File: config.mk
export PLATFORM = ihp-sg13g2
export DESIGN_NAME = bitserial_logic_unit
export DESIGN_NICKNAME = d
export VERILOG_FILES = /design/src/rtl/bitserial_logic_unit.sv
export SDC_FILE = /design/constraint.sdc
export NUM_CORES = 1
export LEC_CHECK = 0
export BUFFER_PORTS_ARGS = -buffer_cell sg13g2_buf_2
export CAP_MARGIN = 40
export CELL_PAD_IN_SITES_DETAIL_PLACEMENT = 1
export CELL_PAD_IN_SITES_GLOBAL_PLACEMENT = 1
export CORE_MARGIN = 25
export CORE_UTILIZATION = 40
export CTS_BUF_LIST = sg13g2_buf_4 sg13g2_buf_8 sg13g2_buf_16
export CTS_CLUSTER_SIZE = 7
export DETAILED_ROUTE_END_ITERATION = 8
export GPL_ROUTABILITY_DRIVEN = 0
export PLACE_DENSITY = 0.78
export SYNTH_ARGS = -nofsm -noshare
export SYNTH_HDL_FRONTEND = slang
export SYNTH_SLANG_ARGS = --single-unit
File: constraint.sdc
create_clock -name clk_i -period 1.4 [get_ports clk_i]
set_clock_uncertainty 0.15 [all_clocks]
set_input_delay 0.28 -clock clk_i [delete_from_list [all_inputs] [get_ports clk_i]]
set_output_delay 0.28 -clock clk_i [all_outputs]
set_load 0.005 [all_outputs]
File: src/rtl/bitserial_logic_unit.sv
// Multi-cycle bitwise logic unit: AND/OR/XOR/NOT on WIDTH-bit operands, LANE bits per clock.
// Optional ZERO_FLAG_EN macro adds a registered result==0 flag; otherwise zero_o is tied low.
module bitserial_logic_unit #(
    parameter int unsigned WIDTH = 8,
    parameter int unsigned LANE  = 1
) (
    input  logic             clk_i,
    input  logic             rst_i,
    input  logic             start_i,
    input  logic [1:0]       op_i,
    input  logic [WIDTH-1:0] a_i,
    input  logic [WIDTH-1:0] b_i,
    output logic             busy_o,
    output logic             done_o,
    output logic [WIDTH-1:0] result_o,
    output logic             zero_o
);

    localparam int unsigned N  = WIDTH / LANE;
    localparam int unsigned CW = $clog2(N + 1);

    typedef enum logic [1:0] {
        S_IDLE = 2'd0,
        S_RUN  = 2'd1,
        S_DONE = 2'd2
    } state_e;

    localparam logic [1:0] OP_AND = 2'b00;
    localparam logic [1:0] OP_OR  = 2'b01;
    localparam logic [1:0] OP_XOR = 2'b10;

    state_e state_q, state_d;

    logic [WIDTH-1:0] a_sh_q, a_sh_d;
    logic [WIDTH-1:0] b_sh_q, b_sh_d;
    logic [WIDTH-1:0] res_sh_q, res_sh_d;
    logic [WIDTH-1:0] result_q, result_d;
    logic [1:0]       op_q, op_d;
    logic [CW-1:0]    cnt_q, cnt_d;
    logic             busy_q, busy_d;
    logic             done_q, done_d;

    logic             accept_c;
    logic             last_c;
    logic [LANE-1:0]  slice_c;
    logic [WIDTH+LANE-1:0] res_cat_c;

    assign accept_c = (state_q == S_IDLE) && start_i;
    assign last_c   = (cnt_q == CW'(N - 1));

    // State register
    always_ff @(posedge clk_i or posedge rst_i) begin
        if (rst_i) begin
            state_q <= S_IDLE;
        end else begin
            state_q <= state_d;
        end
    end

    // Next-state logic
    always_comb begin
        state_d = state_q;
        case (state_q)
            S_IDLE:  if (start_i) state_d = S_RUN;
            S_RUN:   if (last_c)  state_d = S_DONE;
            S_DONE:  state_d = S_IDLE;
            default: state_d = S_IDLE;
        endcase
    end

    // Output decode, registered below so busy/done line up with the state they describe
    always_comb begin
        busy_d = 1'b0;
        done_d = 1'b0;
        case (state_d)
            S_RUN:   busy_d = 1'b1;
            S_DONE: begin
                busy_d = 1'b1;
                done_d = 1'b1;
            end
            default: begin
                busy_d = 1'b0;
                done_d = 1'b0;
            end
        endcase
    end

    // One slice of the selected operation on the low LANE bits
    always_comb begin
        slice_c = '0;
        case (op_q)
            OP_AND:  slice_c = a_sh_q[LANE-1:0] & b_sh_q[LANE-1:0];
            OP_OR:   slice_c = a_sh_q[LANE-1:0] | b_sh_q[LANE-1:0];
            OP_XOR:  slice_c = a_sh_q[LANE-1:0] ^ b_sh_q[LANE-1:0];
            default: slice_c = ~a_sh_q[LANE-1:0];
        endcase
    end

    // New slice enters at the top; the concatenation keeps LANE == WIDTH well-formed
    assign res_cat_c = {slice_c, res_sh_q};

    always_comb begin
        a_sh_d   = a_sh_q;
        b_sh_d   = b_sh_q;
        op_d     = op_q;
        cnt_d    = cnt_q;
        res_sh_d = res_sh_q;
        result_d = result_q;
        if (accept_c) begin
            a_sh_d   = a_i;
            b_sh_d   = b_i;
            op_d     = op_i;
            cnt_d    = '0;
            res_sh_d = '0;
        end else if (state_q == S_RUN) begin
            a_sh_d   = a_sh_q >> LANE;
            b_sh_d   = b_sh_q >> LANE;
            res_sh_d = res_cat_c[WIDTH+LANE-1:LANE];
            cnt_d    = cnt_q + CW'(1);
            if (last_c) begin
                result_d = res_sh_d;
            end
        end
    end

    always_ff @(posedge clk_i or posedge rst_i) begin
        if (rst_i) begin
            a_sh_q   <= '0;
            b_sh_q   <= '0;
            op_q     <= '0;
            cnt_q    <= '0;
            res_sh_q <= '0;
            result_q <= '0;
            busy_q   <= 1'b0;
            done_q   <= 1'b0;
        end else begin
            a_sh_q   <= a_sh_d;
            b_sh_q   <= b_sh_d;
            op_q     <= op_d;
            cnt_q    <= cnt_d;
            res_sh_q <= res_sh_d;
            result_q <= result_d;
            busy_q   <= busy_d;
            done_q   <= done_d;
        end
    end

    assign busy_o   = busy_q;
    assign done_o   = done_q;
    assign result_o = result_q;

`ifdef ZERO_FLAG_EN
    logic zero_q, zero_d;

    // Flag tracks the result register: updated only when a new result lands
    always_comb begin
        zero_d = zero_q;
        if ((state_q == S_RUN) && last_c && !accept_c) begin
            zero_d = (res_sh_d == '0);
        end
    end

    always_ff @(posedge clk_i or posedge rst_i) begin
        if (rst_i) begin
            zero_q <= 1'b0;
        end else begin
            zero_q <= zero_d;
        end
    end

    assign zero_o = zero_q;
`else
    assign zero_o = 1'b0;
`endif

endmodule

---- Word level (Yosys, flattened, before mapping) ----
Cells that the tools add are included.
word-level totals
  input bits .............................. 21
  register bits after elaboration ......... 42
  output and inout port bits .............. 11
  word-level logic and storage cells ...... 41
cells by class
  eq/ne operators ......................... 6
  muxes and demuxes ....................... 14
  $add $sub $neg .......................... 1
  bitwise logic cells ..................... 5
  reductions and logical operators ........ 6
operator list
  cell                   number
  $mux W8                6
  $mux W4                2
  $eq A2 B1 Y1 const B   3
  $add A4 B1 Y4 const B  1
  $eq A2 B2 Y1 const B   2
  $eq A4 B3 Y1 const B   1
  $logic_not A2 Y1       2
  $mux W2                2
  $pmux W2 S2            1
  $pmux W1 S3            1
  $reduce_and A3 Y1      1
  $mux W1                2
  $not A1 Y1             2
  $reduce_bool A2 Y1     1
  $reduce_or A2 Y1       1
  $and A1 B1 Y1          1
  $logic_and A1 B1 Y1    1
  $or A1 B1 Y1           1
  $xor A1 B1 Y1          1

---- Depth between registers and ports, before layout ----
Gate-level depths: netlist of run 1.
  depth in word-level cells ............... 6
  depth in mapped cells ................... 5
  depth with buffers taken out ............ 4

---- Least setup slack after synthesis of run 1 ----
OpenSTA, ideal clock, no wires.
  path kind ............................... register to register
  start point ............................. register done_o (netlist name)
  end point ............................... register result_q[0], in the netlist result_o[0]
  setup slack ............................. 0.375 ns
  stages on the path, launching flop included .. 6
  library setup time ...................... 0.122 ns
  required time ........................... 1.128 ns
  buffers on the path ..................... 1
  arrival time ............................ 0.754 ns
  period minus slack after synthesis ...... 1.025 ns
  cells stage by stage .................... dfrbpq_1 -> nand2b_2 -> or3_1 -> buf_8 -> inv_4 -> mux2_1
RTL lines
  what                    RTL line  source
  end signal: assignment  142       result_q <= result_d;
  end: declaration        37        logic [WIDTH-1:0] result_q, result_d;

==> key figures, run 1 <==
Clock tree
  • CTS buffer count: 9
  • CTS max path bufs: 2
  • Worst skew pair latency: 220 ps
  • Post-cts resize count: 0
  • Clock Sinks: 40
  • Clock Pin Slew Worst Setup and Hold Paths: 40 ps
  • CTS tree: built
  • H-tree levels: 3
  • Cts hold-fix bufs: 0
  • Clk root buf: buf_4
  • Setup bufs post-CTS: 0

STA
  • Worst-Margin Slew: 235 ps
  • Max Fclk: 812 MHz
  • Final setup vio count: 0
  • Final worst-path cycle share: 87.9%
  • Setup TNS: 0 ps
  • Final hold vios: 0
  • Max-fanout violation count: 0
  • Slew HR: 90.6%
  • Unrepaired setup endpoints after global routing: false
  • Final Max Slew Viols: 0
  • Final Critical Period: 1230 ps

Logic synthesis
  • Largest area contributor in the netlist: dfrbpq_1
  • Top post-synthesis cells by count: dfrbpq_1, o21ai_1, nand2_1, inv_1, a22oi_1
  • Synth top area cells: dfrbpq_1, o21ai_1, mux2_1
  • Avg Cell Area, Syn: 19.5 um2
  • Post-synthesis register bit count: 40
  • Post-synthesis sequential area ratio: 63.7%
  • Count leader, synth: dfrbpq_1
  • Synth Instances: 158
  • Synth top area share: 63.7%
  • Synth Cell Area: 3080 um2
  • Yosys cell types: 24
  • Synth Warn #: 1
  • Post-Synthesis Net Count: 179
  • Primary FF master, synth: dfrbpq_1

Power
  • Max IR drop VDD: 6.13 mV
  • P_sw: 0.858 mW
  • PwrDens: 1030 nW/um2
  • Sw Share: 23.5%
  • P_leak: 227 nW
  • Seq pwr share: 65.2%
  • Pwr Total: 3.66 mW
  • Combinational power share: 21.9%
  • Internal cell power: 2.80 mW
  • Clk pwr share: 12.9%

Drt
  • Initial DRC Count: 90
  • Vias per cell: 6.01
  • Drt pass-1 iters: 4
  • Final ANT Viol Nets: 0
  • Total wire length: 5770 um
  • Drt drc: 0
  • Routed via count: 1,238
  • WL Metal2: 3450 um
  • WL per Instance: 28.0 um
  • Metal3 WL: 2200 um
  • Wire length on Metal4: 115 um

Floorplan
  • Die W: 138 um
  • Initial core utilization: 42.6%
  • Chip height: 138 um
  • Rows: 22
  • Core area: 7220 um2
  • # IOs: 32
  • Well Taps: 0
  • Die area: 19,000 um2

Status
  • Status: finished clean

Finish
  • Non-Filler Instances: 206
  • Filler cells: 483
  • Area Growth Syn to Fin: 15.6%
  • Ant. Diodes: 0
  • Final Cell Area: 3560 um2
  • Fin util: 49.3%
  • Share of post-route cells with drive strength above 1: 23.3%
  • Final #Nets: 229

Critical path
  • Critical Path AT: 1190 ps
  • Crit. End Element: flop
  • Crit Path Class: reg -> reg
  • Critical path launch point type: flop
  • Worst Path Required: 1360 ps
  • Crit path max fanout: 8

Placed design
  • Dpl hpwl: 4620 um
  • Dpl cells: 197
  • Port buffer count: 30
  • Placed cell area: 3430 um2

GRT
  • Metal2 usage: 11.9%
  • Initial antenna violation count: 0
  • Global route overflow: 0
  • Overall routing resource usage: 4.30%
  • Metal3 Use GR: 5.86%
  • Metal4 GRT Util: 0.0940%
  • Largest net degree at the start of global routing: 9
  • GRT busiest layer: Metal2
  • Global-route wire length before repair: 9010 um
  • Vias in the first global route: 1,342

Min path
  • Worst Hold Class: in -> reg

Job
  • Max-cap violations: 0
## routing by layer
metal	vias to the layer above	part of all wire, %
Metal5	-	0
Metal4	0	2.0
Metal3	14	38
Metal2	563	60
Metal1	661	-
## power groups by stage
stage,clock [mW],sequential [mW],combinational [mW]
after global routing,0.529,2.42,0.911
after CTS,0.488,2.39,0.813
final,0.472,2.38,0.800
after detailed placement,0,2.41,0.806
after global placement,0,2.38,0.757
after floorplan,0,2.35,0.534
## cells by family after synthesis
logic type	after synthesis	share of synthesized area, %
muxes	9	5.30
buffers and inverters	28	6.37
DFF	40	63.7
and+or+nand+nor	33	9.37
xor gates and xnor gates	1	0.472
AOI/OAI and AO/OA	46	14.6
other	1	0.236
## stage by stage
stage,setup WS (ps),hold WS (ps)
CTS,151,56.1
global placement,221,122
global route,86.3,51.7
floorplan,65.7,120
finish,169,69.3
detailed placement,174,133
## final timing paths
kind	startpoint	end	slack, ps	depth (start not counted)
worst max-delay path	done_o	result_o[6]	170	4
worst min-delay path	a_i[7]	a_sh_q[7]	70	3
worst max register to register	done_o	result_o[6]	170	4
worst min register to register	result_o[7]	result_o[7]	150	2
max in group asynchronous	rst_i	a_sh_q[4]	560	3
min in group asynchronous	rst_i	a_sh_q[6]	230	2
## registers in the layout, indices dropped and copies added, names as in the netlist
signal / flops
busy_o: 1
op_q: 2
res_sh_q: 7
done_o: 1
a_sh_q: 8
result_o: 8
cnt_q: 4
b_sh_q: 8
state_q: 1
## cells in the final DEF, fill, tap and decap left out
cell / instances
inv_2: 1
or3_1: 1
tielo: 1
buf_2: 31
nor2_1: 2
a21oi_1: 1
nor2b_2: 1
a22oi_1: 14
nand3_1: 4
nand2b_1: 1
o21ai_1: 29
nor3_2: 1
inv_4: 1
buf_8: 1
or2_1: 1
nand2_1: 19
buf_1: 14
nand3b_1: 2
a21o_1: 2
nand2b_2: 1
xor2_1: 1
dfrbpq_1: 40
buf_4: 11
mux2_1: 9
inv_1: 17
## layout make-up
class                      instances  area [um2]  share of cell area [%]
sequential                        40        1960                    55.0
multi-input combinational         89         916                    25.7
timing repair buffer              48         435                    12.2
clock buffer                       9         131                    3.67
inverter                          19         111                    3.11
tie                                1        7.26                   0.204
## worst max-delay path, stage by stage (launching register included)
cell and delay [ps]:
dfrbpq_1 220, nand2b_2 170, or3_1 220, buf_1 190, mux2_1 170
No activity file was read; power rests on OpenSTA's default activity.
==> inputs of run 2 (changes only) <==
--- a/config.mk
+++ b/config.mk
@@ -16,6 +16,7 @@
 export DETAILED_ROUTE_END_ITERATION = 8
 export GPL_ROUTABILITY_DRIVEN = 0
 export PLACE_DENSITY = 0.78
+export REMOVE_ABC_BUFFERS = 1
 export SYNTH_ARGS = -nofsm -noshare
 export SYNTH_HDL_FRONTEND = slang
 export SYNTH_SLANG_ARGS = --single-unit
==> key figures, run 2 (synthesized netlist as in run 1, its figures left out) <==
STA
  • Final Critical Period: 1230 ps (about the same)
  • Slew HR: 90.7% (was 90.6%)
  • Final hold vios: 0 (unchanged)
  • Final worst-path cycle share: 87.5% (was 87.9%)
  • Worst hold margin: 75.9 ps (was 69.3 ps)
  • Final setup vio count: 0 (unchanged)
  • Final Max Slew Viols: 0 (unchanged)
  • Unrepaired setup endpoints after global routing: false (unchanged)
  • Max-fanout violation count: 0 (unchanged)
  • Max Fclk: 816 MHz (was 812 MHz)
  • Worst setup margin: 175 ps (was 169 ps)
  • Worst-Margin Slew: 232 ps (was 235 ps)
  • Setup TNS: 0 ps (unchanged)

Power
  • PwrDens: 1030 nW/um2 (about the same)
  • P_leak: 232 nW (was 227 nW)
  • Max IR drop VDD: 7.09 mV (was 6.13 mV)

Min path
  • Hold depth: 3 (unchanged)
  • Hold Startpoint: b_i[7] (was a_i[7])
  • WHS Endpoint: b_sh_q[7] (was a_sh_q[7])
  • Worst Hold Class: in -> reg (unchanged)

Clock tree
  • CTS buffer count: 9 (unchanged)
  • H-tree levels: 3 (unchanged)
  • Clk root buf: buf_4 (unchanged)
  • Post-cts resize count: 0 (unchanged)
  • Cts hold-fix bufs: 0 (unchanged)
  • CTS max path bufs: 2 (unchanged)
  • Clock Pin Slew Worst Setup and Hold Paths: 40 ps (about the same)
  • Clock Sinks: 40 (unchanged)
  • CTS tree: built (unchanged)
  • Worst skew pair latency: 230 ps (was 220 ps)
  • Setup bufs post-CTS: 0 (unchanged)

Placed design
  • Dpl hpwl: 4700 um (was 4620 um)
  • Dpl cells: 198 (was 197)
  • Port buffer count: 30 (unchanged)
  • Post-Place Setup Slack: 145 ps (was 174 ps)

Floorplan
  • # IOs: 32 (unchanged)
  • Rows: 22 (unchanged)
  • Well Taps: 0 (unchanged)
  • Core area: 7220 um2 (unchanged)
  • Chip height: 138 um (unchanged)
  • Die W: 138 um (unchanged)
  • Die area: 19,000 um2 (unchanged)
  • Initial core utilization: 42.6% (unchanged)

Job
  • Max-cap violations: 0 (unchanged)

GRT
  • Metal3 Use GR: 6.23% (was 5.86%)
  • Vias in the first global route: 1,378 (was 1,342)
  • Largest net degree at the start of global routing: 9 (unchanged)
  • Global-route wire length before repair: 9590 um (was 9010 um)
  • Global route overflow: 0 (unchanged)
  • GRT busiest layer: Metal2 (unchanged)
  • Initial antenna violation count: 0 (unchanged)
  • Overall routing resource usage: 4.54% (was 4.30%)
  • Metal2 usage: 12.7% (was 11.9%)
  • Metal4 GRT Util: 0% (was 0.0940%)

Finish
  • Ant. Diodes: 0 (unchanged)
  • Area Growth Syn to Fin: 15.1% (was 15.6%)
  • Most common cell after layout, fill and taps aside: dfrbpq_1 (unchanged)
  • Non-Filler Instances: 207 (was 206)
  • Leading cell types in the layout, fill and taps excluded: dfrbpq_1, buf_2, o21ai_1 (unchanged)
  • Final #Nets: 230 (was 229)
  • Share of post-route cells with drive strength above 1: 22.2% (was 23.3%)

Drt
  • Final ANT Viol Nets: 0 (unchanged)
  • Vias per cell: 6.00 (was 6.01)
  • Total wire length: 6020 um (was 5770 um)
  • WL per Instance: 29.1 um (was 28.0 um)
  • Drt pass-1 iters: 4 (unchanged)
  • Drt drc: 0 (unchanged)
  • Routed via count: 1,243 (was 1,238)
  • Initial DRC Count: 86 (was 90)

Critical path
  • Crit-path cells: nand2b_2 > or3_1 > buf_2 > mux2_1 (was nand2b_2 > or3_1 > buf_1 > mux2_1)
  • Crit path max fanout: 8 (unchanged)
  • Buf/Inv on CP: 1 (unchanged)
  • R2R depth: 4 (unchanged)
  • Crit. End Element: flop (unchanged)
  • R2R setup slack: 170 ps (about the same)
  • Critical Path AT: 1180 ps (was 1190 ps)
  • Critical path launch point type: flop (unchanged)
  • Crit Path Class: reg -> reg (unchanged)
  • R2R Path End: result_o[6] (unchanged)
  • Worst Path Required: 1350 ps (was 1360 ps)
  • Worst path slowest cell: or3_1 (was dfrbpq_1)
  • Crit path max-delay family: simple AND/OR/NAND/NOR gates (unchanged)
  • R2R Path Start: done_o (unchanged)
  • Slowest stage delay, CP: 240 ps (was 220 ps)

Status
  • Status: finished clean (unchanged)
## run 2: cell types whose count changed in the layout (fill, tap and decap cells not counted), sizes merged
| cell | previous run | this run |
|---|---|---|
| buf | 57 | 58 |
## run 2: final cells by class
cell class,count,area [um2]
timing repair buffer,49,419
tie,1,7.26
multi-input combinational,89,916
sequential,40,1960
clock buffer,9,131
fill,470,3680
inverter,19,111
## run 2: power by group
group          total (mW)  switching, mW  internal (mW)
clock network       0.478          0.243          0.235
logic               0.802          0.439          0.363
registers            2.39          0.189           2.20
total                3.67          0.870           2.80
## run 2: worst max-delay path by stage
stage / cells past startpoint / slack, ps / to / start
2_1_floorplan: 1 / 70 / a_sh_q[0] / rst_i
3_3_place_gp: 5 / 210 / b_sh_q[6] / start_i
3_5_place_dp: 5 / 150 / a_sh_q[1] / start_i
4_1_cts: 4 / 150 / result_o[6] / done_o
5_1_grt: 4 / 90 / result_o[6] / done_o
6_report: 4 / 170 / result_o[6] / done_o
## run 2: metrics by stage
stage               total power, mW  utilization [%]  instance area (um2)
floorplan                      2.85                -                 2990
global placement               3.14             47.2                 3410
detailed placement             3.22             47.2                 3410
CTS                            3.70             49.0                 3540
global route                   3.88             49.0                 3540
finish                         3.67             49.0                 3540
## run 2: worst reg2reg max path, stage delays in order, from the launching register on
cell and delay (ps):
dfrbpq_1 230, nand2b_2 170, or3_1 240, buf_2 160, mux2_1 150
## run 2: routing by layer
| layer | up-vias | wire length (um) |
|---|---|---|
| Metal1 | 663 | - |
| Metal2 | 572 | 3650 |
| Metal3 | 8 | 2310 |
| Metal4 | 0 | 64 |
| Metal5 | - | 0 |
==> inputs of run 3 (changes only) <==
==> constraint.sdc (replaced) <==
create_clock -name clk_i -period 1.4 [get_ports clk_i]
set_clock_uncertainty 0.15 [all_clocks]
set_input_delay 0.21 -clock clk_i [delete_from_list [all_inputs] [get_ports clk_i]]
set_output_delay 0.21 -clock clk_i [all_outputs]
set_load 0.005 [all_outputs]
==> key figures, run 3 (synthesized netlist as in run 1, its figures left out) <==
Placed design
  • Placed cell area: 3410 um2 (about the same)
  • Post-Place Setup Slack: 203 ps (was 145 ps)
  • Dpl hpwl: 4780 um (was 4700 um)
  • Port buffer count: 30 (unchanged)

Drt
  • Final ANT Viol Nets: 0 (unchanged)
  • Routed via count: 1,259 (was 1,243)
  • Initial DRC Count: 52 (was 86)
  • WL per Instance: 28.6 um (was 29.1 um)
  • Total wire length: 5890 um (was 6020 um)
  • Metal3 WL: 2310 um (about the same)
  • Wire length on Metal4: 154 um (was 64 um)
  • Vias per cell: 6.11 (was 6.00)
  • Drt pass-1 iters: 4 (unchanged)
  • Drt drc: 0 (unchanged)
  • WL Metal2: 3420 um (was 3650 um)

GRT
  • Metal4 GRT Util: 0.353% (was 0%)
  • Global route overflow: 0 (unchanged)
  • Initial antenna violation count: 0 (unchanged)
  • GRT busiest layer: Metal2 (unchanged)
  • Metal2 usage: 12.5% (was 12.7%)
  • Global-route wire length before repair: 9400 um (was 9590 um)
  • Vias in the first global route: 1,366 (was 1,378)
  • Metal3 Use GR: 6.01% (was 6.23%)
  • Largest net degree at the start of global routing: 9 (unchanged)
  • Overall routing resource usage: 4.52% (was 4.54%)

Finish
  • Share of post-route cells with drive strength above 1: 23.8% (was 22.2%)
  • Fin util: 49.2% (was 49.0%)
  • Final #Nets: 229 (was 230)
  • Area Growth Syn to Fin: 15.5% (was 15.1%)
  • Final Cell Area: 3560 um2 (was 3540 um2)
  • Leading cell types in the layout, fill and taps excluded: dfrbpq_1, buf_2, o21ai_1 (unchanged)
  • Most common cell after layout, fill and taps aside: dfrbpq_1 (unchanged)
  • Ant. Diodes: 0 (unchanged)

Critical path
  • R2R Path End: result_o[7] (was result_o[6])
  • R2R setup slack: 180 ps (was 170 ps)
  • Crit. End Element: flop (unchanged)
  • Crit Path Class: reg -> reg (unchanged)
  • Slowest stage delay, CP: 230 ps (was 240 ps)
  • Critical Path AT: 1140 ps (was 1180 ps)
  • Worst Path Required: 1320 ps (was 1350 ps)
  • Crit path max fanout: 8 (unchanged)
  • R2R depth: 4 (unchanged)
  • Worst path slowest cell: dfrbpq_1 (was or3_1)
  • Crit-path cells: nand2b_2 > or3_1 > buf_2 > o21ai_1 (was nand2b_2 > or3_1 > buf_2 > mux2_1)
  • Critical path launch point type: flop (unchanged)
  • R2R Path Start: done_o (unchanged)

Clock tree
  • Clock Pin Slew Worst Setup and Hold Paths: 40 ps (about the same)
  • CTS max path bufs: 2 (unchanged)
  • CTS buffer count: 9 (unchanged)
  • Worst skew pair latency: 220 ps (was 230 ps)
  • CTS tree: built (unchanged)
  • Clock Sinks: 40 (unchanged)
  • Clk root buf: buf_4 (unchanged)
  • H-tree levels: 3 (unchanged)
  • Post-cts resize count: 0 (unchanged)

STA
  • Slew HR: 90.9% (was 90.7%)
  • Max-fanout violation count: 0 (unchanged)
  • Final Max Slew Viols: 0 (unchanged)
  • Final Critical Period: 1220 ps (was 1230 ps)
  • Final setup vio count: 0 (unchanged)
  • Worst-Margin Slew: 228 ps (was 232 ps)
  • Final worst-path cycle share: 87.1% (was 87.5%)
  • Final hold vios: 0 (unchanged)
  • Unrepaired setup endpoints after global routing: false (unchanged)
  • Max Fclk: 820 MHz (was 816 MHz)
  • Setup TNS: 0 ps (unchanged)
  • Worst setup margin: 180 ps (was 175 ps)
  • Worst hold margin: 17.9 ps (was 75.9 ps)

Floorplan
  • Die W: 138 um (unchanged)
  • Initial core utilization: 42.6% (unchanged)
  • Core area: 7220 um2 (unchanged)
  • Die area: 19,000 um2 (unchanged)
  • Rows: 22 (unchanged)
  • Chip height: 138 um (unchanged)
  • # IOs: 32 (unchanged)
  • Well Taps: 0 (unchanged)

Power
  • Max IR drop VDD: 21.6 mV (was 7.09 mV)
  • P_leak: 228 nW (was 232 nW)
  • PwrDens: 1030 nW/um2 (about the same)

Job
  • Max-cap violations: 0 (unchanged)

Min path
  • WHS Endpoint: a_sh_q[7] (was b_sh_q[7])
  • Worst Hold Class: in -> reg (unchanged)
  • Hold Startpoint: a_i[7] (was b_i[7])
  • Hold depth: 3 (unchanged)

Status
  • Status: finished clean (unchanged)
run 3: cell types whose count changed in the layout (fill, tap and decap cells not counted):
cell and change:
buf_1 -5, buf_2 +2, buf_4 +1, dlygate4sd3_1 +1
run 3: how the worst max path moves through the flow:
stage          cells past startpoint  slack, ps    start     endpoint
6_report                           4        180   done_o  result_o[7]
5_1_grt                            4        120   done_o  result_o[7]
3_5_place_dp                       4        200   done_o  result_o[7]
3_3_place_gp                       5        250  start_i      op_q[1]
2_1_floorplan                      1        140    rst_i    a_sh_q[0]
4_1_cts                            4        190   done_o  result_o[7]
run 3: what timing repair did:
action	CTS	global route
endpoints found under the hold margin	0	1
setup buffers	0	0
hold buffers	0	1
run 3: report_power, final:
| group | total (mW) | internal [mW] | switching, mW |
|---|---|---|---|
| sequential | 2.39 | 2.20 | 0.188 |
| combinational | 0.804 | 0.366 | 0.439 |
| clock | 0.476 | 0.235 | 0.240 |
| total | 3.67 | 2.80 | 0.867 |
run 3: through the flow:
step / power (mW) / instances
floorplan: 2.85 / 149
global placement: 3.14 / 196
detailed placement: 3.23 / 196
CTS: 3.71 / 205
global route: 3.89 / 206
finish: 3.67 / 206
run 3: layer usage:
| metal | share of wire [%] | up-vias |
|---|---|---|
| Metal5 | 0 | - |
| Metal1 | - | 662 |
| Metal3 | 39 | 14 |
| Metal4 | 2.6 | 0 |
| Metal2 | 58 | 583 |
run 3: area by class of cell:
| class | count | area (um2) |
|---|---|---|
| tie cells | 1 | 7.26 |
| inverters | 19 | 111 |
| flip-flops and latches | 40 | 1960 |
| repair buffers | 48 | 432 |
| clock buffers | 9 | 131 |
| multi-input cells | 89 | 916 |
| fillers | 490 | 3670 |
run 3: worst max-delay path, delay by kind of cell, from the launching register on:
kind                   cells  cell delay, ps
and+or+nand+nor            2             390
buffers and inverters      1             160
DFF                        1             230
AOI/OAI and AO/OA          1             140
